This design was run with a modified .lib file in place of the original IHP SG13G2 PDK's. Gate delays, capacitances and power were changed (see the excerpt below), so these are not the results of the original IHP SG13G2. The PDK's .lef, .gds and wire RC files are unchanged.

## config.mk

```make
export PLATFORM = ihp-sg13g2
export DESIGN_NAME = rv_mem_arbiter_flat
export DESIGN_NICKNAME = d
export VERILOG_FILES = /design/src/rtl/rv_mem_arbiter_pkg.sv /design/src/rtl/rv_mem_arbiter_if.sv /design/src/rtl/rv_prio_starve.sv /design/src/rtl/rv_mem_arbiter.sv /design/src/flat_wrapper.sv
export SDC_FILE = /design/constraint.sdc
export NUM_CORES = 1
export LEC_CHECK = 0
export ABC_CLOCK_PERIOD_IN_PS = 1100
export BUFFER_PORTS_ARGS = -buffer_cell sg13g2_buf_2
export CAP_MARGIN = 20
export CELL_PAD_IN_SITES_DETAIL_PLACEMENT = 1
export CELL_PAD_IN_SITES_GLOBAL_PLACEMENT = 1
export CORE_MARGIN = 18
export CORE_UTILIZATION = 18
export CTS_CLUSTER_DIAMETER = 120
export DETAILED_ROUTE_END_ITERATION = 16
export LIB_FILES = /design/modified/sg13g2_stdcell_typ_1p20V_25C.lib
export PLACE_DENSITY_LB_ADDON = 0.1
export SLEW_MARGIN = 20
export SYNTH_ARGS = -nofsm -noshare
export SYNTH_HDL_FRONTEND = slang
export SYNTH_SLANG_ARGS = --single-unit
```

## constraint.sdc

```tcl
create_clock -name clk -period 1.1 [get_ports clk]
set_input_delay 0.11 -clock clk [delete_from_list [all_inputs] [get_ports clk]]
set_output_delay 0.11 -clock clk [all_outputs]
set_load 0.02 [all_outputs]
```

## src/rtl/rv_mem_arbiter_pkg.sv

```systemverilog
// Shared definitions for the fetch/LSU unified memory arbiter.
// Port tag encodings, in-flight tag layout and address width helper.
package rv_mem_arbiter_pkg;

    localparam logic PORT_IF = 1'b0;
    localparam logic PORT_LS = 1'b1;

    typedef struct packed {
        logic valid;
        logic port;
        logic err;
        logic we;
    } tag_t;

    function automatic int word_aw(input int words);
        return (words > 1) ? $clog2(words) : 1;
    endfunction

endpackage

```

## src/rtl/rv_mem_arbiter_if.sv

```systemverilog
// Request/response and memory-side bundle of the unified memory arbiter.
// master = core front-end, LSU and memory array; slave = arbiter.
interface rv_mem_arbiter_if
    import rv_mem_arbiter_pkg::*;
#(
    parameter int WORDS = 64
);
    localparam int AW = word_aw(WORDS);

    logic          if_req_valid;
    logic          if_req_ready;
    logic [31:0]   if_addr;
    logic          if_rsp_valid;
    logic [31:0]   if_rdata;
    logic          if_err;

    logic          ls_req_valid;
    logic          ls_req_ready;
    logic          ls_we;
    logic [31:0]   ls_addr;
    logic [31:0]   ls_wdata;
    logic [3:0]    ls_wstrb;
    logic          ls_rsp_valid;
    logic [31:0]   ls_rdata;
    logic          ls_err;

    logic          mem_en;
    logic          mem_we;
    logic [AW-1:0] mem_addr;
    logic [31:0]   mem_wdata;
    logic [3:0]    mem_wstrb;
    logic [31:0]   mem_rdata;

    modport master (
        output if_req_valid, if_addr,
        output ls_req_valid, ls_we, ls_addr, ls_wdata, ls_wstrb,
        output mem_rdata,
        input  if_req_ready, if_rsp_valid, if_rdata, if_err,
        input  ls_req_ready, ls_rsp_valid, ls_rdata, ls_err,
        input  mem_en, mem_we, mem_addr, mem_wdata, mem_wstrb
    );

    modport slave (
        input  if_req_valid, if_addr,
        input  ls_req_valid, ls_we, ls_addr, ls_wdata, ls_wstrb,
        input  mem_rdata,
        output if_req_ready, if_rsp_valid, if_rdata, if_err,
        output ls_req_ready, ls_rsp_valid, ls_rdata, ls_err,
        output mem_en, mem_we, mem_addr, mem_wdata, mem_wstrb
    );

endinterface

```

## src/rtl/rv_prio_starve.sv

```systemverilog
// Two-requester grant: LSU wins conflicts until fetch has lost
// STARVE_LIMIT times in a row, then fetch wins once.
module rv_prio_starve
    import rv_mem_arbiter_pkg::*;
#(
    parameter int STARVE_LIMIT = 4
) (
    input  logic       clk,
    input  logic       rst,
    input  logic [1:0] req,
    output logic [1:0] gnt
);
    localparam int CW = $clog2(STARVE_LIMIT + 1);

    logic [CW-1:0] cnt;
    logic          starved;

    assign starved = (cnt == CW'(STARVE_LIMIT));

    always_comb begin
        gnt = '0;
        if (rst) begin
            gnt = '0;
        end else if (req[PORT_LS] && !(req[PORT_IF] && starved)) begin
            gnt[PORT_LS] = 1'b1;
        end else if (req[PORT_IF]) begin
            gnt[PORT_IF] = 1'b1;
        end
    end

    always_ff @(posedge clk) begin
        if (rst) begin
            cnt <= '0;
        end else if (gnt[PORT_IF]) begin
            cnt <= '0;
        end else if (req[PORT_IF] && gnt[PORT_LS] && !starved) begin
            cnt <= cnt + CW'(1);
        end
    end

endmodule

```

## src/rtl/rv_mem_arbiter.sv

```systemverilog
// Shares one single-port synchronous memory between fetch and load/store.
// One grant per cycle; the tagged response returns exactly one cycle later.
module rv_mem_arbiter
    import rv_mem_arbiter_pkg::*;
#(
    parameter int WORDS        = 64,
    parameter int STARVE_LIMIT = 4
) (
    input logic             clk,
    input logic             rst,
    rv_mem_arbiter_if.slave bus
);
    localparam int          AW    = word_aw(WORDS);
    localparam logic [31:0] DEPTH = 32'(WORDS);

    logic [1:0]  req;
    logic [1:0]  gnt;
    logic [29:0] if_idx;
    logic [29:0] ls_idx;
    logic [29:0] sel_idx;
    logic        if_oor;
    logic        ls_oor;
    logic        sel_ls;
    logic        sel_err;
    tag_t        tag;
    logic        rsp_on;
    logic        rd_ok;
    logic        if_rsp;
    logic        ls_rsp;
    logic        unused_bits;

    assign req[PORT_IF] = bus.if_req_valid;
    assign req[PORT_LS] = bus.ls_req_valid;

    rv_prio_starve #(
        .STARVE_LIMIT(STARVE_LIMIT)
    ) u_prio (
        .clk(clk),
        .rst(rst),
        .req(req),
        .gnt(gnt)
    );

    assign bus.if_req_ready = gnt[PORT_IF];
    assign bus.ls_req_ready = gnt[PORT_LS];

    assign if_idx  = bus.if_addr[31:2];
    assign ls_idx  = bus.ls_addr[31:2];
    assign if_oor  = {2'b00, if_idx} >= DEPTH;
    assign ls_oor  = {2'b00, ls_idx} >= DEPTH;
    assign sel_ls  = gnt[PORT_LS];
    assign sel_idx = sel_ls ? ls_idx : if_idx;
    assign sel_err = sel_ls ? ls_oor : if_oor;

    // Out-of-range requests are accepted but never reach the array.
    always_comb begin
        bus.mem_en    = 1'b0;
        bus.mem_we    = 1'b0;
        bus.mem_addr  = '0;
        bus.mem_wdata = '0;
        bus.mem_wstrb = '0;
        if ((|gnt) && !sel_err) begin
            bus.mem_en   = 1'b1;
            bus.mem_addr = sel_idx[AW-1:0];
            if (sel_ls && bus.ls_we) begin
                bus.mem_we    = 1'b1;
                bus.mem_wdata = bus.ls_wdata;
                bus.mem_wstrb = bus.ls_wstrb;
            end
        end
    end

    always_ff @(posedge clk) begin
        if (rst) begin
            tag <= '0;
        end else begin
            tag.valid <= |gnt;
            tag.port  <= sel_ls ? PORT_LS : PORT_IF;
            tag.err   <= sel_err;
            tag.we    <= sel_ls && bus.ls_we;
        end
    end

    // A response due in a reset cycle is dropped.
    assign rsp_on = tag.valid && !rst;
    assign rd_ok  = rsp_on && !tag.err && !tag.we;
    assign if_rsp = rsp_on && (tag.port == PORT_IF);
    assign ls_rsp = rsp_on && (tag.port == PORT_LS);

    assign bus.if_rsp_valid = if_rsp;
    assign bus.ls_rsp_valid = ls_rsp;
    assign bus.if_err       = if_rsp && tag.err;
    assign bus.ls_err       = ls_rsp && tag.err;
    assign bus.if_rdata     = (if_rsp && rd_ok) ? bus.mem_rdata : '0;
    assign bus.ls_rdata     = (ls_rsp && rd_ok) ? bus.mem_rdata : '0;

    assign unused_bits = ^{bus.if_addr[1:0], bus.ls_addr[1:0], sel_idx};

endmodule

```

## src/flat_wrapper.sv

```systemverilog
// flat-port wrapper written by rule: the top's interface ports become plain ports
module rv_mem_arbiter_flat import rv_mem_arbiter_pkg::*;
#(
    parameter int WORDS        = 64,
    parameter int STARVE_LIMIT = 4
)
  (clk, rst, bus_if_req_valid, bus_if_addr, bus_ls_req_valid, bus_ls_we, bus_ls_addr, bus_ls_wdata, bus_ls_wstrb, bus_mem_rdata, bus_if_req_ready, bus_if_rsp_valid, bus_if_rdata, bus_if_err, bus_ls_req_ready, bus_ls_rsp_valid, bus_ls_rdata, bus_ls_err, bus_mem_en, bus_mem_we, bus_mem_addr, bus_mem_wdata, bus_mem_wstrb);
  rv_mem_arbiter_if #(.WORDS(WORDS)) bus_i ();
  input logic clk;
  input logic rst;
  input wire logic [$bits(bus_i.if_req_valid)-1:0] bus_if_req_valid;
  input wire logic [$bits(bus_i.if_addr)-1:0] bus_if_addr;
  input wire logic [$bits(bus_i.ls_req_valid)-1:0] bus_ls_req_valid;
  input wire logic [$bits(bus_i.ls_we)-1:0] bus_ls_we;
  input wire logic [$bits(bus_i.ls_addr)-1:0] bus_ls_addr;
  input wire logic [$bits(bus_i.ls_wdata)-1:0] bus_ls_wdata;
  input wire logic [$bits(bus_i.ls_wstrb)-1:0] bus_ls_wstrb;
  input wire logic [$bits(bus_i.mem_rdata)-1:0] bus_mem_rdata;
  output wire logic [$bits(bus_i.if_req_ready)-1:0] bus_if_req_ready;
  output wire logic [$bits(bus_i.if_rsp_valid)-1:0] bus_if_rsp_valid;
  output wire logic [$bits(bus_i.if_rdata)-1:0] bus_if_rdata;
  output wire logic [$bits(bus_i.if_err)-1:0] bus_if_err;
  output wire logic [$bits(bus_i.ls_req_ready)-1:0] bus_ls_req_ready;
  output wire logic [$bits(bus_i.ls_rsp_valid)-1:0] bus_ls_rsp_valid;
  output wire logic [$bits(bus_i.ls_rdata)-1:0] bus_ls_rdata;
  output wire logic [$bits(bus_i.ls_err)-1:0] bus_ls_err;
  output wire logic [$bits(bus_i.mem_en)-1:0] bus_mem_en;
  output wire logic [$bits(bus_i.mem_we)-1:0] bus_mem_we;
  output wire logic [$bits(bus_i.mem_addr)-1:0] bus_mem_addr;
  output wire logic [$bits(bus_i.mem_wdata)-1:0] bus_mem_wdata;
  output wire logic [$bits(bus_i.mem_wstrb)-1:0] bus_mem_wstrb;
  assign bus_i.if_req_valid = bus_if_req_valid;
  assign bus_i.if_addr = bus_if_addr;
  assign bus_i.ls_req_valid = bus_ls_req_valid;
  assign bus_i.ls_we = bus_ls_we;
  assign bus_i.ls_addr = bus_ls_addr;
  assign bus_i.ls_wdata = bus_ls_wdata;
  assign bus_i.ls_wstrb = bus_ls_wstrb;
  assign bus_i.mem_rdata = bus_mem_rdata;
  assign bus_if_req_ready = bus_i.if_req_ready;
  assign bus_if_rsp_valid = bus_i.if_rsp_valid;
  assign bus_if_rdata = bus_i.if_rdata;
  assign bus_if_err = bus_i.if_err;
  assign bus_ls_req_ready = bus_i.ls_req_ready;
  assign bus_ls_rsp_valid = bus_i.ls_rsp_valid;
  assign bus_ls_rdata = bus_i.ls_rdata;
  assign bus_ls_err = bus_i.ls_err;
  assign bus_mem_en = bus_i.mem_en;
  assign bus_mem_we = bus_i.mem_we;
  assign bus_mem_addr = bus_i.mem_addr;
  assign bus_mem_wdata = bus_i.mem_wdata;
  assign bus_mem_wstrb = bus_i.mem_wstrb;
  rv_mem_arbiter #(.WORDS(WORDS), .STARVE_LIMIT(STARVE_LIMIT)) u_core (.clk(clk), .rst(rst), .bus(bus_i));
endmodule
```

## ihp-sg13g2_excerpts/config.mk

```make
# Some lines of ihp-sg13g2/config.mk
# A value set with ?= is a default, which the design's own settings replace.
export DONT_USE_CELLS += \
sg13g2_lgcp_1 \
sg13g2_sighold \
sg13g2_slgcp_1 \
sg13g2_dfrbp_2
export IO_PLACER_V ?= Metal2
export IO_PLACER_H ?= Metal3
export CORE_MARGIN ?= 17.5
export PLACE_DENSITY ?= 0.65
export MIN_ROUTING_LAYER    ?= Metal2
export MAX_ROUTING_LAYER    ?= Metal5
```

## ihp-sg13g2_excerpts/tech.lef

```lef
# Some lines of ihp-sg13g2/lef/sg13g2_tech.lef
LAYER Metal1
  TYPE ROUTING ;
  DIRECTION HORIZONTAL ;
  PITCH 0.42 ;
  WIDTH 0.16 ;
END Metal1
LAYER Metal2
  TYPE ROUTING ;
  DIRECTION VERTICAL ;
  PITCH 0.48 ;
  WIDTH 0.20 ;
END Metal2
LAYER Metal3
  TYPE ROUTING ;
  DIRECTION HORIZONTAL ;
  PITCH 0.42 ;
  WIDTH 0.20 ;
END Metal3
LAYER Metal4
  TYPE ROUTING ;
  DIRECTION VERTICAL ;
  PITCH 0.48 ;
  WIDTH 0.20 ;
END Metal4
LAYER Metal5
  TYPE ROUTING ;
  DIRECTION HORIZONTAL ;
  PITCH 0.42 ;
  WIDTH 0.20 ;
END Metal5
# Some lines of ihp-sg13g2/lef/sg13g2_stdcell.lef
SITE CoreSite
  CLASS CORE ;
  SIZE 0.48 BY 3.78 ;
END CoreSite
```

## ihp-sg13g2_excerpts/setRC.tcl

```tcl
# Some lines of ihp-sg13g2/setRC.tcl
# Resistance in kohm and capacitance in pF, per um of wire. Final timing uses extracted values instead.
set_layer_rc -layer Metal2 -resistance 2.53519E-03 -capacitance 1.69121E-04
set_layer_rc -layer Metal3 -resistance 1.54329E-03 -capacitance 1.82832E-04
set_layer_rc -layer Metal4 -resistance 6.31424E-04 -capacitance 1.66454E-04
set_layer_rc -layer Metal5 -resistance 6.84051E-04 -capacitance 8.57431E-05
set_wire_rc -signal -resistance 2.07259E-03 -capacitance 1.73072E-04
set_wire_rc -clock -resistance 2.48603E-03 -capacitance 1.44812E-04
```

## ihp-sg13g2_excerpts/modified/cells.lib

```liberty
/* modified .lib: these are not the original PDK's values */
/* An excerpt, not the whole library; the values are the modified ones that the flow read. It holds,
   for a selection of cell families, the type with the most instances after synthesis of run 1. It
   also covers part of the worst setup path after layout of run 1. Delay tables are given for some
   arcs of that path, cut to the rows and columns near its slews and loads. Where several tables fit
   an arc's edges, the slowest sets its delay; tables that set no delay on this path are left out.
   The other tables are samples, cut to their first index points. Other cells, attributes and tables
   are omitted. */
/* /design/modified/sg13g2_stdcell_typ_1p20V_25C.lib (modified) */
library (sg13g2_stdcell_typ_1p20V_25C) {
  delay_model : table_lookup;
  capacitive_load_unit (1,pf);
  leakage_power_unit : "1pW";
  time_unit : "1ns";
  voltage_unit : "1V";
  input_threshold_pct_fall : 50;
  input_threshold_pct_rise : 50;
  nom_voltage : 1.2;
  output_threshold_pct_fall : 50;
  output_threshold_pct_rise : 50;
  slew_lower_threshold_pct_fall : 20;
  slew_lower_threshold_pct_rise : 20;
  slew_upper_threshold_pct_fall : 80;
  slew_upper_threshold_pct_rise : 80;
  power_lut_template (POWER_7x7ds1) {
    variable_1 : input_transition_time;
    variable_2 : total_output_net_capacitance;
  }
  lu_table_template (TIMING_DELAY_7x7ds1) {
    variable_1 : input_net_transition;
    variable_2 : total_output_net_capacitance;
  }
  power_lut_template (passive_POWER_7x1ds1) {
    variable_1 : input_transition_time;
  }
  cell (sg13g2_a21o_2) {
    area : 14.5152;
    pin (X) {
      direction : "output";
      function : "((A1*A2)+B1)";
      max_capacitance : 0.6;
      timing () {
        related_pin : "A1";
        timing_sense : positive_unate;
        timing_type : combinational;
        when : "!B1";
        cell_fall (TIMING_DELAY_7x7ds1) {
          index_1 ("0.0186, 0.0966");
          index_2 ("0.001, 0.0468, 0.078");
          values ( \
            "0.134755, 0.223192, 0.266206", \
            "0.170376, 0.259283, 0.302658" \
          );
        }
      }
    }
    pin (A1) {
      direction : "input";
      capacitance : 0.00362341;
    }
    pin (A2) {
      direction : "input";
      capacitance : 0.00361547;
    }
    pin (B1) {
      direction : "input";
      capacitance : 0.00343566;
    }
  }
  cell (sg13g2_a21oi_1) {
    area : 9.072;
    cell_leakage_power : 255.284;
    pin (Y) {
      direction : "output";
      function : "!((A1*A2)+B1)";
      max_capacitance : 0.3;
    }
    pin (A1) {
      direction : "input";
      capacitance : 0.0037674;
    }
    pin (A2) {
      direction : "input";
      capacitance : 0.00381186;
    }
    pin (B1) {
      direction : "input";
      capacitance : 0.00359786;
    }
  }
  cell (sg13g2_and2_1) {
    area : 9.072;
    cell_leakage_power : 166.508;
    pin (X) {
      direction : "output";
      function : "(A*B)";
      max_capacitance : 0.3;
      internal_power () {
        related_pin : "B";
        rise_power (POWER_7x7ds1) {
          index_1 ("0.0186, 0.0966, 0.174");
          index_2 ("0.001, 0.0234, 0.039");
          values ( \
            "0.00611864, 0.00643377, 0.00643561", \
            "0.0059256, 0.0062077, 0.00628313", \
            "0.00589043, 0.00612559, 0.00615281" \
          );
        }
      }
    }
    pin (A) {
      direction : "input";
      capacitance : 0.00325448;
    }
    pin (B) {
      direction : "input";
      capacitance : 0.00324623;
    }
  }
  cell (sg13g2_and4_2) {
    area : 16.3296;
    pin (X) {
      direction : "output";
      function : "(A*B*C*D)";
      max_capacitance : 0.6;
      timing () {
        related_pin : "A";
        timing_sense : positive_unate;
        timing_type : combinational;
        cell_rise (TIMING_DELAY_7x7ds1) {
          index_1 ("0.0186, 0.0966");
          index_2 ("0.001, 0.0468, 0.078");
          values ( \
            "0.106703, 0.181333, 0.216757", \
            "0.130669, 0.205463, 0.241115" \
          );
        }
      }
    }
    pin (A) {
      direction : "input";
      capacitance : 0.0030383;
    }
    pin (B) {
      direction : "input";
      capacitance : 0.0031905;
    }
    pin (C) {
      direction : "input";
      capacitance : 0.0031877;
    }
    pin (D) {
      direction : "input";
      capacitance : 0.00319629;
    }
  }
  cell (sg13g2_buf_2) {
    area : 9.072;
    cell_leakage_power : 290.472;
    pin (X) {
      direction : "output";
      function : "A";
      max_capacitance : 0.6;
    }
    pin (A) {
      direction : "input";
      capacitance : 0.00340504;
    }
  }
  cell (sg13g2_buf_8) {
    area : 23.5872;
    pin (X) {
      direction : "output";
      function : "A";
      max_capacitance : 2.4;
      timing () {
        related_pin : "A";
        timing_sense : positive_unate;
        timing_type : combinational;
        cell_rise (TIMING_DELAY_7x7ds1) {
          index_1 ("0.0186, 0.0966");
          index_2 ("0.001, 0.1872");
          values ( \
            "0.0569878, 0.131285", \
            "0.0955521, 0.171049" \
          );
        }
      }
    }
    pin (A) {
      direction : "input";
      capacitance : 0.0111355;
    }
  }
  cell (sg13g2_dfrbpq_1) {
    area : 48.9888;
    cell_leakage_power : 908.718;
    pin (Q) {
      direction : "output";
      function : "IQ";
      max_capacitance : 0.3;
      timing () {
        related_pin : "CLK";
        timing_sense : non_unate;
        timing_type : rising_edge;
        cell_fall (TIMING_DELAY_7x7ds1) {
          index_1 ("0.0186, 0.0966");
          index_2 ("0.001, 0.0234");
          values ( \
            "0.138857, 0.188206", \
            "0.172705, 0.222168" \
          );
        }
      }
    }
    pin (CLK) {
      direction : "input";
      capacitance : 0.00357289;
      internal_power () {
        rise_power (passive_POWER_7x1ds1) {
          index_1 ("0.0186, 0.0966");
          values ( \
            "0.00629668, 0.00607648" \
          );
        }
      }
    }
    pin (D) {
      direction : "input";
      capacitance : 0.00183131;
    }
    pin (RESET_B) {
      direction : "input";
      capacitance : 0.00656179;
    }
    ff (IQ,IQN) {
      clear : "RESET_B'";
      clocked_on : "CLK";
      next_state : "D";
    }
  }
  cell (sg13g2_inv_1) {
    area : 5.4432;
    cell_leakage_power : 70.5636;
    pin (Y) {
      direction : "output";
      function : "!(A)";
      max_capacitance : 0.3;
    }
    pin (A) {
      direction : "input";
      capacitance : 0.00289612;
    }
  }
  cell (sg13g2_inv_8) {
    area : 18.144;
    pin (Y) {
      direction : "output";
      function : "!(A)";
      max_capacitance : 2.4;
      timing () {
        related_pin : "A";
        timing_sense : negative_unate;
        timing_type : combinational;
        cell_rise (TIMING_DELAY_7x7ds1) {
          index_1 ("0.0186, 0.0966, 0.174");
          index_2 ("0.001, 0.1872, 0.312");
          values ( \
            "0.0155151, 0.0803965, 0.121676", \
            "0.0285471, 0.120664, 0.163614", \
            "0.0347731, 0.15263, 0.200568" \
          );
        }
      }
    }
    pin (A) {
      direction : "input";
      capacitance : 0.0226752;
    }
  }
  cell (sg13g2_nand4_1) {
    area : 10.8864;
    cell_leakage_power : 182.228;
    pin (Y) {
      direction : "output";
      function : "!(A*B*C*D)";
      max_capacitance : 0.3;
      timing () {
        related_pin : "A";
        timing_sense : negative_unate;
        timing_type : combinational;
        cell_rise (TIMING_DELAY_7x7ds1) {
          index_1 ("0.0186, 0.0966, 0.174");
          index_2 ("0.001, 0.0234, 0.039");
          values ( \
            "0.025074, 0.0834922, 0.12327", \
            "0.0483233, 0.123278, 0.164257", \
            "0.0598659, 0.155005, 0.200554" \
          );
        }
      }
      internal_power () {
        related_pin : "D";
        rise_power (POWER_7x7ds1) {
          index_1 ("0.0186, 0.0966");
          index_2 ("0.001, 0.0234, 0.039");
          values ( \
            "0.00179325, 0.00176444, 0.00176239", \
            "0.0016379, 0.00170052, 0.00166134" \
          );
        }
      }
    }
    pin (A) {
      direction : "input";
      capacitance : 0.00367492;
    }
    pin (B) {
      direction : "input";
      capacitance : 0.00385324;
    }
    pin (C) {
      direction : "input";
      capacitance : 0.00387721;
    }
    pin (D) {
      direction : "input";
      capacitance : 0.00383916;
    }
  }
  cell (sg13g2_nor2b_1) {
    area : 9.072;
    pin (Y) {
      direction : "output";
      function : "!(A+!B_N)";
      max_capacitance : 0.3;
      timing () {
        related_pin : "B_N";
        timing_sense : positive_unate;
        timing_type : combinational;
        cell_fall (TIMING_DELAY_7x7ds1) {
          index_1 ("0.0186, 0.0966, 0.174");
          index_2 ("0.001, 0.0234");
          values ( \
            "0.0707144, 0.135503", \
            "0.110789, 0.176994", \
            "0.135665, 0.203047" \
          );
        }
      }
    }
    pin (A) {
      direction : "input";
      capacitance : 0.00301118;
    }
    pin (B_N) {
      direction : "input";
      capacitance : 0.00233391;
    }
  }
  cell (sg13g2_nor4_1) {
    area : 10.8864;
    cell_leakage_power : 134.678;
    pin (Y) {
      direction : "output";
      function : "!(A+B+C+D)";
      max_capacitance : 0.3;
    }
    pin (A) {
      direction : "input";
      capacitance : 0.00307635;
    }
    pin (B) {
      direction : "input";
      capacitance : 0.00309309;
    }
    pin (C) {
      direction : "input";
      capacitance : 0.0030615;
    }
    pin (D) {
      direction : "input";
      capacitance : 0.00291757;
    }
  }
  cell (sg13g2_o21ai_1) {
    area : 9.072;
    cell_leakage_power : 169.698;
    pin (Y) {
      direction : "output";
      function : "!((A1+A2)*B1)";
      max_capacitance : 0.3;
      timing () {
        related_pin : "A1";
        timing_sense : negative_unate;
        timing_type : combinational;
        cell_rise (TIMING_DELAY_7x7ds1) {
          index_1 ("0.0186, 0.0966");
          index_2 ("0.001, 0.0234");
          values ( \
            "0.0521364, 0.174429", \
            "0.0743717, 0.199705" \
          );
        }
      }
    }
    pin (A1) {
      direction : "input";
      capacitance : 0.003911;
    }
    pin (A2) {
      direction : "input";
      capacitance : 0.0038751;
    }
    pin (B1) {
      direction : "input";
      capacitance : 0.00372317;
    }
  }
  cell (sg13g2_tiehi) {
    area : 7.2576;
    cell_leakage_power : 110.326;
    pin (L_HI) {
      direction : "output";
      function : "1";
    }
  }
  cell (sg13g2_xor2_1) {
    area : 14.5152;
    cell_leakage_power : 286.466;
    pin (X) {
      direction : "output";
      function : "(A^B)";
      max_capacitance : 0.3;
      timing () {
        related_pin : "A";
        timing_sense : non_unate;
        timing_type : combinational;
        cell_rise (TIMING_DELAY_7x7ds1) {
          index_1 ("0.0186, 0.0966, 0.174");
          index_2 ("0.001, 0.0234");
          values ( \
            "0.073995, 0.24024", \
            "0.110048, 0.281946", \
            "0.132111, 0.317054" \
          );
        }
      }
    }
    pin (A) {
      direction : "input";
      capacitance : 0.00626234;
    }
    pin (B) {
      direction : "input";
      capacitance : 0.00559781;
    }
  }
}
```

The following results are with the modified .lib, not the original.
**Word-level counts from Yosys, hierarchy flattened**

Cells that the tools add are included.

- Bits of input ports: 137
- Logic and storage cells: 50
- Output and inout bits: 114
- Flip-flop bits (word level): 7

- Bitwise logic cells: 1
- Reduce and logical (&&, ||, !) cells: 23
- Equality and inequality tests: 1
- $lt $le $gt $ge: 2
- Add/subtract/negate cells: 1
- Mux-type cells: 17

Operator list:

| operator | count |
|---|---|
| $mux W32 | 4 |
| $ge A30 B7 Y1 const B | 2 |
| $logic_and A1 B1 Y1 | 15 |
| $mux W6 | 2 |
| $mux W1 | 8 |
| $mux W4 | 2 |
| $logic_not A1 Y1 | 6 |
| $reduce_or A2 Y1 | 2 |
| $add A3 B1 Y3 const B | 1 |
| $eq A3 B3 Y1 const B | 1 |
| $mux W2 | 1 |
| $not A1 Y1 | 1 |

**Longest topological paths before layout**

Gate-level depths: netlist of run 1.

- Word-level depth: 10
- Depth in mapped cells: 8
- Gate-level depth less buffers: 5

**By module**

A second synthesis of run 1 with hierarchy kept.

- Cell total of the unflattened synthesis: 243
- Area total of the unflattened synthesis: 2813.9 µm²

Modules (own cells, without submodules):

| module | instances | area an instance (µm²) | cells each |
|---|---|---|---|
| rv_mem_arbiter | 1 | 2445.6 | 217 |
| rv_prio_starve | 1 | 368.3 | 26 |

**Least setup slack after synthesis of run 1**

Ideal clock, no wire load.

- Path kind: register to output
- Start point: reg u_core.u_prio.cnt[0]
- End point: out bus_mem_wdata[25]
- Data required time: 0.990 ns
- Data arrival time: 0.999 ns
- Stages on the path, launching flop included: 9
- Buffers on the path: 3
- Path slack: -0.009 ns
- Path through: dfrbpq_1 -> nor2b_1 -> a21o_1 -> buf_4 -> inv_8 -> and4_2 -> buf_16 -> buf_16 -> and2_1

- Cells in the longest elaborated chain, start to end: 10

Ends and longest elaborated chain:

| item | RTL line | text |
|---|---|---|
| start, declared | rv_prio_starve.sv:15 | `logic [CW-1:0] cnt;` |
| start signal, assigned | rv_prio_starve.sv:37 | `cnt <= cnt + CW'(1);` |
| $eq A3 B3 Y1 * | rv_prio_starve.sv:18 | `assign starved = (cnt == CW'(STARVE_LIMIT));` |
| $logic_and A1 B1 Y1 * | rv_prio_starve.sv:24 | `end else if (req[PORT_LS] && !(req[PORT_IF] && starved)) begin` |
| $logic_not A1 Y1 * | rv_prio_starve.sv:24 |  |
| $logic_and A1 B1 Y1 * | rv_prio_starve.sv:24 |  |
| $mux W1 * | rv_prio_starve.sv:24 |  |
| $mux W2 * | rv_prio_starve.sv:22 | `if (rst) begin` |
| net bus_ls_req_ready | flat_wrapper.sv:23 | `output wire logic [$bits(bus_i.ls_req_ready)-1:0] bus_ls_req_ready;` |
| $mux W1 | rv_mem_arbiter.sv:53 | `assign sel_err = sel_ls ? ls_oor : if_oor;` |
| $logic_not A1 Y1 | rv_mem_arbiter.sv:62 | `if ((\|gnt) && !sel_err) begin` |
| $logic_and A1 B1 Y1 | rv_mem_arbiter.sv:62 |  |
| $mux W32 * | rv_mem_arbiter.sv:62 |  |
| end, declared | flat_wrapper.sv:30 | `output wire logic [$bits(bus_i.mem_wdata)-1:0] bus_mem_wdata;` |

The timed path passes the listed nets; every way through them passes the cells marked *.

**Worst setup path in the final report of run 1**

- Start point: reg u_core.u_prio.cnt[2]
- End point: out bus_mem_wdata[29]

- Cells in the longest elaborated chain, start to end: 10

Ends and longest elaborated chain:

| item | RTL line |
|---|---|
| $eq A3 B3 Y1 * | rv_prio_starve.sv:18 |
| $logic_and A1 B1 Y1 * | rv_prio_starve.sv:24 |
| $logic_not A1 Y1 * | rv_prio_starve.sv:24 |
| $logic_and A1 B1 Y1 * | rv_prio_starve.sv:24 |
| $mux W1 | rv_prio_starve.sv:24 |
| $mux W2 * | rv_prio_starve.sv:22 |
| $mux W1 | rv_mem_arbiter.sv:53 |
| $logic_not A1 Y1 | rv_mem_arbiter.sv:62 |
| $logic_and A1 B1 Y1 | rv_mem_arbiter.sv:62 |
| $mux W32 * | rv_mem_arbiter.sv:62 |

Every way passes the cells marked *; elsewhere a longest branch is shown, timed or not.

**Use of the excerpt's cells after synthesis of run 1**

Cells by type:

| library cell | count | area (µm²) |
|---|---|---|
| and2_1 | 107 | 970.7 |
| nand4_1 | 13 | 141.5 |
| nor4_1 | 8 | 87.1 |
| a21oi_1 | 8 | 72.6 |
| dfrbpq_1 | 7 | 342.9 |
| buf_2 | 6 | 54.4 |
| inv_1 | 6 | 32.7 |
| o21ai_1 | 5 | 45.4 |
| nor2b_1 | 3 | 27.2 |
| buf_8 | 1 | 23.6 |
| inv_8 | 1 | 18.1 |
| and4_2 | 1 | 16.3 |
| xor2_1 | 1 | 14.5 |
| tiehi | 1 | 7.3 |
| types not in the excerpt (13) | 33 | 537.0 |
| total | 201 | 2391.3 |

**Slew, load and delay along the final worst setup path of run 1**

Loads are pin plus wire capacitance. Wire resistance can move a delay away from a plain table lookup.

- Path kind: register to output
- Launch clock arrival: 0.1733 ns

Arc by arc:

| library cell | pins | transitions | wire delay to the input (ns) | input slew (ns) | load (pF) | arc delay (ns) |
|---|---|---|---|---|---|---|
| dfrbpq_1 | CLK->Q | rise->fall | 0.0000 | 0.0403 | 0.0059 | 0.1590 |
| nor2b_1 | B_N->Y | fall->fall | 0.0000 | 0.0248 | 0.0042 | 0.0832 |
| a21o_2 | A1->X | fall->fall | 0.0000 | 0.0323 | 0.0304 | 0.1975 |
| inv_8 | A->Y | fall->rise | 0.0006 | 0.0833 | 0.0183 | 0.0344 |
| and4_2 | A->X | rise->rise | 0.0003 | 0.0266 | 0.0305 | 0.1568 |
| buf_8 | A->X | rise->rise | 0.0006 | 0.0718 | 0.0546 | 0.1046 |
| buf_8 | A->X | rise->rise | 0.0008 | 0.0416 | 0.0376 | 0.0830 |
| and2_1 | B->X | rise->rise | 0.0002 | 0.0325 | 0.0129 | 0.0847 |
| buf_8 | A->X | rise->rise | 0.0002 | 0.0475 | 0.0292 | 0.0824 |

- Data arrival time: 1.1621 ns
- Data required time: 0.9900 ns
- Path slack: -0.1721 ns

The following results are with the modified .lib, not the original.
==> summary.md, run 1 <==
| Metric | Value |
|---|---|
| Outcome | `complete, but fails checks` |
| Failing checks | `negative setup slack` |
| Post-route cell area | `6730 um^2` |
| Layout Skew | `3.10 ps` |
| Post-synthesis mux area share | `0%` |
| Port-buffer cells | `246` |
| Synth area leader | `and2_1` |
| Startpoint types | `register` |
| Yosys warns | `1` |
| Top_reg_cell synth | `dfrbpq_1` |
| # fillers | `908` |
| Worst-Skew Late Latency | `170 ps` |
| Total power | `~670 uW` |
| Clk buf depth | `2` |
| Gr ovfl total | `0` |
| Tapcells | `0` |
| I/O pins | `251` |
| Starting Density | `18.4%` |
| Worst Path Max Fanout | `8` |
| Post-synthesis instance total | `201` |
| Max-slew violation count | `0` |
| WL Metal4 | `51 um` |
| Routed length per instance | `30.8 um` |
| Peak Freq | `786 MHz` |
| Pins over their fanout limit | `0` |
| Worst hold path type | `input port to register` |
| First-pass GRT wire length | `20800 um` |
| Average size of a mapped cell | `11.9 um^2` |
| Final setup margin | `-172 ps` |
| Setup slack, reg-to-reg | `130 ps` |
| Metal3 WL post-DR | `~6600 um` |
| Dpl hpwl | `~12000 um` |
| Post-DP Area | `around 4800 um^2` |
| Sequential share of the synthesized area | `14.3%` |
| RSZ-0062 raised after global routing | `true` |
| Htree depth | `1` |
| Max_slew headroom | `about 90%` |
| Area growth, synth to finish | `181%` |
| Final wirelength | `14900 um` |
| Clk slew on worst S/H paths | `40 ps` |
| Cell area after synthesis | `2390 um^2` |
| Synth cell types | `27` |
| Hold Fails Final Rpt | `0` |
| TritonCTS Buffers | `3` |
| Number of global-route vias before repair | `2521` |
| Initial antenna violation count | `0` |
| Cells after DPL | `roughly 470` |
| Simple-gate share of the synthesized area | `63.7%` |
| Area fraction of the dominant cell type after synthesis | `40.6%` |
| Max VDD drop | `roughly 0.0036 V` |
| Required @ worst endpoint | `990 ps` |
| Worst setup path endpoint | `bus_mem_wdata[29]` |
| Maxcap violations | `0` |
| CTS tree | `built` |
| 1st-pass router iterations | `4` |
| Reg2Reg Depth | `8` |
| Critical path arrival | `about 1200 ps` |
| Synth top area cells | `and2_1, dfrbpq_1, buf_16` |
| # clock sinks | `7` |
| Count of endpoints failing setup in the final report | `77` |
| Metal2 Routed Length | `8200 um` |
| Core box area | `13000 um^2` |
| WHS Path Cells | `2` |
| Non-Filler Instances | `483` |
| Crit share post-route | `116%` |
| Share of post-route cells with drive strength above 1 | `72.3%` |
| Crit path launch | `u_core.u_prio.cnt[2]$_SDFFE_PP0P_` |
| DR DRC count | `0` |
| Largest family of logic cells by synthesized area | `simple AND/OR/NAND/NOR gates` |
| Final ANT Viol Nets | `0` |
| Max Used Layer | `Metal4` |
| DR iter-0 viols | `84` |
| Largest net degree at the start of global routing | `9` |
| Die height | `151 um` |
| Pwr per Cell Area | `98.9 nW/um^2` |
| Rows | `30` |
| Routed via count | `2234` |
| Crit end category | `output port` |
| Final min period | `about 1300 ps` |
| Root Buffer Master | `buf_4` |
| Nets | `around 620` |
| Xor/xnor share of the synthesized area | `0.607%` |
| Die ar. | `22900 um^2` |
| Post-synthesis register bit count | `7` |
| Compound-gate portion of the synthesized area | `just under 6%` |
| FF-to-FF Start | `u_core.u_prio.cnt[2]$_SDFFE_PP0P_` |
| Slew @ Worst Pin | `308 ps` |
| Gpl congestion | `0.629` |
| Leakage power | `809 nW` |
| Reg2reg end | `u_core.tag[1]$_SDFF_PP0_` |
| Gr usage total | `8.27%` |
| Die W | `roughly 150 um` |
| Vias/cell | `between 4 and 5` |
| Critical path class | `register to output port` |
| Diodes inserted | `0` |
==> final cells by class <==
| class | count | area (um^2) | share of cell area (%) |
|---|---|---|---|
| timing repair buffer | 287 | 4420 | 65.7 |
| sequential | 7 | 350 | 5.21 |
| inverter | 8 | 61.7 | 0.917 |
| tie | 7 | 50.8 | 0.755 |
| clock buffer | 4 | 52.6 | 0.782 |
| multi-input combinational | 170 | 1790 | 26.6 |
==> kinds of logic (layout without fill, tap and decap cells) <==
| logic type | Yosys count | count (layout) |
|---|---|---|
| AO/OA/AOI/OAI | 15 | 15 |
| other | 1 | 7 |
| buffers and inverters | 23 | 299 |
| XOR/XNOR | 1 | 1 |
| AND/OR/NAND/NOR | 154 | 154 |
| flip-flops | 7 | 7 |
==> stage by stage <==
| stage | util (%) | setup TNS (ps) | hold slack, ps | setup WS (ps) |
|---|---|---|---|---|
| final | 51.7 | -7880 | 80.2 | -172 |
| after global placement | 37.1 | -4500 | 261 | -128 |
| after global routing | 51.7 | -15350 | 76.3 | -247 |
| after CTS | 48.8 | -10390 | 79.2 | -187 |
| after detailed placement | 37.1 | -4890 | 263 | -142 |
| after floorplan | - | 0 | 164 | 20.5 |
==> worst min-delay path by stage <==
stage	from	slack, ps	endpoint
after floorplan	rst	160	u_core.u_prio.cnt[0]$_SDFFE_PP0P_
after global placement	bus_ls_we	260	u_core.tag[0]$_SDFF_PP0_
after detailed placement	bus_ls_we	260	u_core.tag[0]$_SDFF_PP0_
after CTS	bus_ls_we	80	u_core.tag[0]$_SDFF_PP0_
after global routing	bus_ls_we	80	u_core.tag[0]$_SDFF_PP0_
final	bus_ls_we	80	u_core.tag[0]$_SDFF_PP0_
==> synth_stat cells (2+ instances only) <==
library cell  instances
buf_4                 2
nor2b_1               3
and4_1                2
nand3_1               4
buf_16                4
nand2b_1              4
nor4_1                8
a21oi_1               8
nor4_2                6
dfrbpq_1              7
o21ai_1               5
inv_1                 6
and2_1              107
nand4_1              13
nor2_1                4
buf_2                 6
buf_1                 2
==> sequential cells by signal, indices dropped and copies added (netlist names) <==
register	flops
u_core.tag	4
u_core.u_prio.cnt	3
==> metal layers <==
| metal | vias to the layer above | global-route usage (%) |
|---|---|---|
| Metal1 | 1228 | - |
| Metal2 | 996 | 20.8 |
| Metal3 | 10 | 13.2 |
| Metal4 | 0 | 0 |
| Metal5 | - | 0 |
==> worst max-delay path, stage by stage (launching register included) <==
cell,delay (ps)
dfrbpq_1,160
nor2b_1,80
a21o_2,200
inv_8,30
and4_2,160
buf_8,100
buf_8,80
and2_1,80
buf_8,80
==> what timing repair did <==
item                       CTS  global route
setup buffers                5             3
gates resized for setup    105            77
pin swaps                   90            13
hold buffers                 0             0
setup endpoints to repair  104           109
==> power by group <==
group | internal (mW) | switching, mW
clock | 0.0715 | 0.0768
combinational | 0.148 | 0.160
sequential | 0.203 | 0.00522
==> cell usage in the layout, fill, tap and decap left out, types with 4 or more instances in the layout <==
cell	n
nor4_1	8
nand4_1	13
buf_16	5
nand3_1	4
nor2_1	4
buf_2	151
and2_2	57
buf_4	5
buf_1	16
and2_1	50
nor4_2	6
nand2b_1	4
inv_1	4
buf_8	114
dfrbpq_2	4
a21oi_1	8
tiehi	7
o21ai_1	5
No activity file was read; power rests on OpenSTA's default activity.
==> run 2: changes to the inputs <==
--- a/config.mk
+++ b/config.mk
@@ -16,6 +16,7 @@
 export DETAILED_ROUTE_END_ITERATION = 16
 export LIB_FILES = /design/modified/sg13g2_stdcell_typ_1p20V_25C.lib
 export PLACE_DENSITY_LB_ADDON = 0.1
+export SETUP_SLACK_MARGIN = 0.5
 export SLEW_MARGIN = 20
 export SYNTH_ARGS = -nofsm -noshare
 export SYNTH_HDL_FRONTEND = slang
The following results are with the modified .lib, not the original.
==> run 2 against run 1 <==
  * The flow still finishes with violations (negative setup slack)
  * Global-route usage increased by 0.073 points
  * Non-clock buffer count increased by 1
  * Clock skew decreased by 2.4 ps
  * Clock-buffer cell count unchanged
  * Maximum frequency decreased by 5.8%
  * Critical path depth increased by 1
  * Via count increased by 1.3%
  * Utilization increased by 0.31 points
  * Critical path type unchanged
  * Critical endpoint is now bus_mem_wdata[21]
  * Largest power group unchanged
==> summary.md, run 2 (same netlist as run 1, synthesis figures left out) <==
| Metric | Value |
|---|---|
| Worst hold path type | `input port to register` |
| Share of post-route cells with drive strength above 1 | `84.1% (+12 points)` |
| Reg2reg end | `u_core.tag[1]$_SDFF_PP0_` |
| P_int | `426 uW (+1.0%)` |
| Area growth, synth to finish | `183%` |
| Final min period | `1350 ps (+77.8 ps)` |
| Post-CTS Hold Buffers | `0 (unchanged)` |
| 1st-pass router iterations | `4 (unchanged)` |
| Root Buffer Master | `buf_4` |
| Post-DP Area | `5040 um^2 (+4.4%)` |
| Starting Density | `18.4% (unchanged)` |
| Pwr per Cell Area | `99.2 nW/um^2 (+0.29%)` |
| Die W | `151 um (unchanged)` |
| Port-buffer cells | `246 (unchanged)` |
| Cells after DPL | `472 (+0.21%)` |
| CTS tree | `built` |
| Crit end category | `output port` |
| Largest regs | `u_core.tag (4), u_core.u_prio.cnt (3)` |
| Setup slack, reg-to-reg | `-40 ps (-170 ps)` |
| Worst-Skew Late Latency | `170 ps (about the same)` |
| Gpl congestion | `0.625 (-0.65%)` |
| Non-Filler Instances | `484 (+0.21%)` |
| CP max stage delay | `170 ps (-30 ps)` |
| TritonCTS Buffers | `3 (unchanged)` |
| Diodes inserted | `0 (unchanged)` |
| Nets | `622 (+0.16%)` |
| Dpl hpwl | `12200 um (+0.21%)` |
| Post-route cell area | `6770 um^2 (+0.59%)` |
| First-pass GRT wire length | `21100 um (+1.6%)` |
| Comb pwr share | `46.8% (+0.4 points)` |
| Tapcells | `0 (unchanged)` |
| Critical path class | `register to output port` |
| Hold EP | `u_core.tag[0]$_SDFF_PP0_` |
| Largest net degree at the start of global routing | `9 (unchanged)` |
| Required @ worst endpoint | `990 ps (about the same)` |
| Commonest non-fill, non-tap cell in the layout | `buf_2` |
| Routed via count | `2263 (+1.3%)` |
| Peak Freq | `741 MHz (-5.8%)` |
| Max VDD drop | `0.00279 V (-22%)` |
| Clk slew on worst S/H paths | `40 ps (about the same)` |
| Largest reg by FF count | `u_core.tag` |
| Clk network pwr share | `22.1% (-0.3 points)` |
| Outcome | `complete, but fails checks` |
| Final ANT Viol Nets | `0 (unchanged)` |
| Switch Pwr | `244 uW (+0.71%)` |
| Pins over their fanout limit | `0 (unchanged)` |
| Leakage power | `800 nW (-1.2%)` |
| Max_slew headroom | `92.7% (+4.9 points)` |
| Hold_sp | `bus_ls_we` |
| Initial antenna violation count | `0 (unchanged)` |
| Routed length per instance | `30.4 um (-1.3%)` |
| Clk buf depth | `2 (unchanged)` |
| WHS Path Cells | `2 (unchanged)` |
| Largest register FFs | `4 (unchanged)` |
| Maxcap violations | `0 (unchanged)` |
| DR iter-0 viols | `146 (+74%)` |
| Count of endpoints failing setup in the final report | `58 (-25%)` |
| I/O pins | `251 (unchanged)` |
| Core box area | `13000 um^2 (unchanged)` |
| Top cell by count, worst path | `buf_8` |
| Reg2Reg Depth | `10 (+2)` |
| Hold Fails Final Rpt | `0 (unchanged)` |
| Vias/cell | `4.68 (+1.1%)` |
| Die height | `151 um (unchanged)` |
| Most frequent cells in the layout | `buf_2, buf_8, and2_2` |
| Final setup margin | `-250 ps (-77.8 ps)` |
| Rows | `30 (unchanged)` |
| Gr ovfl total | `0 (unchanged)` |
| Number of global-route vias before repair | `2525 (+0.16%)` |
| Final wirelength | `14700 um (-1.1%)` |
| Critical path arrival | `1240 ps (+80 ps)` |
| Max-slew violation count | `0 (unchanged)` |
| Crit-path cells | `nor2b_2 > a21o_1 > buf_8 > inv_8 > and4_2 > buf_8 > buf_16 > and2_2 > buf_8` |
| # clock sinks | `7 (unchanged)` |
| Layout Skew | `0.731 ps (-2.37 ps)` |
| Flop pwr share | `31.1% (-0.2 points)` |
| Worst Path Max Fanout | `8 (unchanged)` |
| Startpoint types | `register` |
| DR DRC count | `0 (unchanged)` |
| Slew @ Worst Pin | `184 ps (-123 ps)` |
| FF-to-FF Start | `u_core.u_prio.cnt[2]$_SDFFE_PP0P_` |
| Failing checks | `negative setup slack` |
| Die ar. | `22900 um^2 (unchanged)` |
| Htree depth | `1 (unchanged)` |
| RSZ-0062 raised after global routing | `true` |
| Slowest cell on crit path | `dfrbpq_2` |
| Crit share post-route | `123% (+7.1 points)` |
| Gr usage total | `8.34% (+0.073 points)` |
| Sw frac | `36.3% (-0.065 points)` |
-- run 2: cell types whose count changed in the layout (fill, tap and decap cells not counted), sizes merged --
cell | before | now
buf | 291 | 292
-- run 2: power by group through the flow --
stage               Combinational (mW)  Sequential (mW)  Clock [mW]
floorplan                       0.0820            0.211           0
global placement                 0.251            0.210           0
detailed placement               0.260            0.210           0
CTS                              0.307            0.209       0.151
global route                     0.342            0.209       0.169
finish                           0.314            0.209       0.148
-- run 2: worst max-delay path by stage --
stage,start,endpoint,slack (ps)
finish,u_core.u_prio.cnt[2]$_SDFFE_PP0P_,bus_mem_wdata[21],-250
floorplan,u_core.u_prio.cnt[2]$_SDFFE_PP0P_,bus_mem_wdata[25],50
CTS,u_core.u_prio.cnt[2]$_SDFFE_PP0P_,bus_mem_wdata[15],-280
global route,u_core.u_prio.cnt[2]$_SDFFE_PP0P_,bus_mem_wdata[21],-330
global placement,bus_if_req_valid,bus_mem_wdata[15],-90
detailed placement,bus_if_req_valid,bus_mem_wdata[19],-110
-- run 2: cell type report --
class,instances,area (um^2)
Clock buffer,4,52.6
Fill cell,913,6240
Inverter,8,68.9
Multi-Input combinational cell,170,1910
Sequential cell,7,352
Tie cell,7,50.8
Timing Repair Buffer,288,4330
-- run 2: routing by layer --
metal,track usage [%],vias to the layer above,routed length [um]
Metal2,21.4,1025,8220
Metal1,-,1232,-
Metal3,13.0,6,6470
Metal5,0,-,0
Metal4,0,0,12
-- run 2: repair_timing --
| item | in CTS | in global routing |
|---|---|---|
| setup buffers | 6 | 2 |
| endpoints found under the setup margin | 121 | 121 |
| resized for setup | 121 | 6 |
| pin swaps | 10 | 16 |
-- run 2: critical path: cells and delay by family (launching register included) --
| family | cells | cell delay, ps |
|---|---|---|
| flops | 1 | 170 |
| simple gates | 3 | 340 |
| compound gates | 1 | 170 |
| buf+inv | 5 | 400 |
-- run 2: per-stage QoR --
step	hold WS, ps	power, mW	setup slack (ps)	setup TNS, ps	util [%]
final	83.4	0.671	-250	-9560	52.0
after global routing	78.4	0.720	-328	-17510	52.0
after CTS	82.6	0.667	-275	-11400	51.6
after detailed placement	265	0.470	-109	-4900	38.7
after global placement	265	0.461	-89.2	-3890	38.7
after floorplan	164	0.293	49.3	0	-
==> run 3: changes to the inputs <==
--- a/config.mk
+++ b/config.mk
@@ -5,7 +5,7 @@
 export SDC_FILE = /design/constraint.sdc
 export NUM_CORES = 1
 export LEC_CHECK = 0
-export ABC_CLOCK_PERIOD_IN_PS = 1100
+export ABC_CLOCK_PERIOD_IN_PS = 1300
 export BUFFER_PORTS_ARGS = -buffer_cell sg13g2_buf_2
 export CAP_MARGIN = 20
 export CELL_PAD_IN_SITES_DETAIL_PLACEMENT = 1
@@ -13,6 +13,7 @@
 export CORE_MARGIN = 18
 export CORE_UTILIZATION = 18
 export CTS_CLUSTER_DIAMETER = 120
+export CTS_CLUSTER_SIZE = 5
 export DETAILED_ROUTE_END_ITERATION = 16
 export LIB_FILES = /design/modified/sg13g2_stdcell_typ_1p20V_25C.lib
 export PLACE_DENSITY_LB_ADDON = 0.1
@@ -21,3 +22,4 @@
 export SYNTH_ARGS = -nofsm -noshare
 export SYNTH_HDL_FRONTEND = slang
 export SYNTH_SLANG_ARGS = --single-unit
+export TNS_END_PERCENT = 10
==> constraint.sdc (replaced) <==
create_clock -name clk -period 1.3 [get_ports clk]
set_input_delay 0.13 -clock clk [delete_from_list [all_inputs] [get_ports clk]]
set_output_delay 0.13 -clock clk [all_outputs]
set_load 0.02 [all_outputs]
The following results are with the modified .lib, not the original.
==> run 3 against run 2 <==
  * Combinational power decreased by 19%
  * Setup slack improved by 210 ps
  * Die area unchanged
  * Cell area decreased by 2.5%
  * Via count unchanged
  * Sequential power decreased by 16%
  * Flip-flop and latch count unchanged
  * The flow still finishes with violations (negative setup slack)
  * Register-to-register slack improved by 420 ps
  * Clock skew increased by 3.1 ps
==> summary.md, run 3 (same netlist as run 1, synthesis figures left out) <==
| Metric | Value |
|---|---|
| Outcome | `complete, but fails checks` |
| Failing checks | `negative setup slack` |
| Largest register FFs | `4 (unchanged)` |
| Worst Path Max Fanout | `8 (unchanged)` |
| Metal3 WL post-DR | `6530 um (+0.80%)` |
| Tapcells | `0 (unchanged)` |
| TritonCTS Buffers | `3 (unchanged)` |
| Count of endpoints failing setup in the final report | `30 (-48%)` |
| Crit share post-route | `103%` |
| Share of post-route cells with drive strength above 1 | `78.4% (-5.7 points)` |
| Startpoint types | `register` |
| CP max stage delay | `220 ps (+50 ps)` |
| Peak Freq | `744 MHz` |
| Pins over their fanout limit | `0 (unchanged)` |
| Core box area | `13000 um^2 (unchanged)` |
| Gr ovfl total | `0 (unchanged)` |
| First-pass GRT wire length | `21200 um (+0.44%)` |
| Final wirelength | `15000 um (+2.1%)` |
| Worst hold path type | `input port to register` |
| Pwr per Cell Area | `85.1 nW/um^2 (-14%)` |
| Top cell by count, worst path | `buf_8` |
| Largest regs | `u_core.tag (4), u_core.u_prio.cnt (3)` |
| Crit-path cells | `nor2b_2 > a21o_2 > inv_8 > and4_2 > buf_8 > buf_8 > and2_2 > buf_8` |
| CTS tree | `built` |
| Clk slew on worst S/H paths | `40 ps (about the same)` |
| Slowest cell on crit path | `a21o_2` |
| Switch Pwr | `206 uW (-15%)` |
| Nets | `610 (-1.9%)` |
| Initial antenna violation count | `0 (unchanged)` |
| Area growth, synth to finish | `176%` |
| Maxcap violations | `0 (unchanged)` |
| Post-DP Area | `4720 um^2 (-6.4%)` |
| Slew @ Worst Pin | `304 ps (+120 ps)` |
| Leakage power | `827 nW (+3.4%)` |
| Required @ worst endpoint | `1170 ps (+180 ps)` |
| Comb pwr share | `45.5% (-1.3 points)` |
| Routed via count | `2263 (unchanged)` |
| Number of global-route vias before repair | `2558 (+1.3%)` |
| Max Used Layer | `Metal4` |
| Sequential Area | `352 um^2 (unchanged)` |
| Gr usage total | `8.45% (+0.11 points)` |
| Gpl congestion | `0.613 (-1.9%)` |
| Multi-input gate area | `1830 um^2 (-4.3%)` |
| Dpl hpwl | `12100 um (-0.85%)` |
| DR iter-0 viols | `86 (-41%)` |
| 1st-pass router iterations | `4 (unchanged)` |
| Critical path arrival | `1210 ps (-30 ps)` |
| Final ANT Viol Nets | `0 (unchanged)` |
| DR DRC count | `0 (unchanged)` |
| Rows | `30 (unchanged)` |
| Layout Skew | `3.83 ps (+3.10 ps)` |
| P_int | `354 uW (-17%)` |
| Diodes inserted | `0 (unchanged)` |
| # clock sinks | `7 (unchanged)` |
| Cells after DPL | `468 (-0.85%)` |
| WL Metal4 | `181 um (+1400%)` |
| Starting Density | `18.4% (unchanged)` |
| Htree depth | `1 (unchanged)` |
| Die W | `151 um (unchanged)` |
| Sw frac | `36.7% (+0.41 points)` |
| RSZ-0062 raised after global routing | `true` |
| Worst-Skew Late Latency | `180 ps (about the same)` |
| Clk buf depth | `2 (unchanged)` |
| Crit end category | `output port` |
| Max_slew headroom | `87.9% (-4.8 points)` |
| Final setup margin | `-44.6 ps (+205 ps)` |
| Flop pwr share | `31.4% (+0.3 points)` |
| Commonest non-fill, non-tap cell in the layout | `buf_2` |
| Largest net degree at the start of global routing | `9 (unchanged)` |
| Most frequent cells in the layout | `buf_2, buf_8, and2_2` |
| Critical path class | `register to output port` |
| WHS Path Cells | `2 (unchanged)` |
| Root Buffer Master | `buf_4` |
| Hold Fails Final Rpt | `0 (unchanged)` |
| Die ar. | `22900 um^2 (unchanged)` |
| Die height | `151 um (unchanged)` |
| Metal2 Routed Length | `8310 um (+1.1%)` |
| I/O pins | `251 (unchanged)` |
| Final min period | `1340 ps` |
| Clk network pwr share | `23.1% (+1.0 points)` |
| Non-Filler Instances | `472 (-2.5%)` |
| Port-buffer cells | `246 (unchanged)` |
| # fillers | `904 (-0.99%)` |
| Post-CTS Hold Buffers | `0 (unchanged)` |
| Routed length per instance | `31.8 um (+4.7%)` |
| Max VDD drop | `0.00228 V (-18%)` |
| Max-slew violation count | `0 (unchanged)` |
| Largest reg by FF count | `u_core.tag` |
| Reg2Reg Depth | `6 (-4)` |
| Post-route cell area | `6590 um^2 (-2.5%)` |
| Vias/cell | `4.79 (+2.5%)` |
==> run 3: power by group through the flow <==
stage	clock network (mW)	logic, mW	registers, mW
after global routing	0.144	0.278	0.177
after CTS	0.132	0.244	0.176
final	0.130	0.255	0.176
after global placement	0	0.197	0.176
after floorplan	0	0.0637	0.177
after detailed placement	0	0.204	0.176
==> run 3: metal layers <==
metal | global-route usage [%] | vias to the layer above
Metal1 | - | 1212
Metal2 | 21.2 | 1031
Metal3 | 13.5 | 20
Metal4 | 0.0596 | 0
Metal5 | 0 | -
==> run 3: what timing repair did <==
| item | CTS | global route |
|---|---|---|
| endpoints found under the setup margin | 117 | 119 |
| endpoints found under the hold margin | 0 | 0 |
| pin swaps | 77 | 38 |
| setup buffers | 0 | 0 |
| resized for setup | 144 | 51 |
==> run 3: path summary, 6_finish.rpt <==
| path | start | to | slack [ps] |
|---|---|---|---|
| setup reg to reg | u_core.u_prio.cnt[2]$_SDFFE_PP0P_ | u_core.tag[1]$_SDFF_PP0_ | 380 |
| hold reg to reg | u_core.u_prio.cnt[0]$_SDFFE_PP0P_ | u_core.u_prio.cnt[0]$_SDFFE_PP0P_ | 410 |
| hold / removal | bus_ls_we | u_core.tag[0]$_SDFF_PP0_ | 100 |
| setup / recovery | u_core.u_prio.cnt[2]$_SDFFE_PP0P_ | bus_mem_wdata[21] | -40 |
==> run 3: area by class of cell <==
class	instances	area share (%)
Clock buffer	4	0.798
Tie cell	7	0.771
Sequential cell	7	5.34
Inverter	8	0.881
Timing Repair Buffer	276	64.4
Multi-Input combinational cell	170	27.8
==> run 3: per-stage QoR <==
| stage | setup TNS [ps] | total power [mW] | util (%) | setup WS, ps | hold slack (ps) |
|---|---|---|---|---|---|
| floorplan | 0 | 0.241 | - | 225 | 184 |
| global placement | 0 | 0.373 | 36.2 | 67.8 | 278 |
| detailed placement | 0 | 0.380 | 36.2 | 58.0 | 281 |
| CTS | -1230 | 0.551 | 49.7 | -48.2 | 96.8 |
| global route | -3100 | 0.600 | 50.7 | -106 | 96.9 |
| finish | -751 | 0.561 | 50.7 | -44.6 | 96.5 |
==> run 3: critical path, delay by kind of cell (launching register included) <==
kind | cells | cell delay [ps]
simple gates | 3 | 350
buf+inv | 4 | 320
compound gates | 1 | 220
flops | 1 | 170
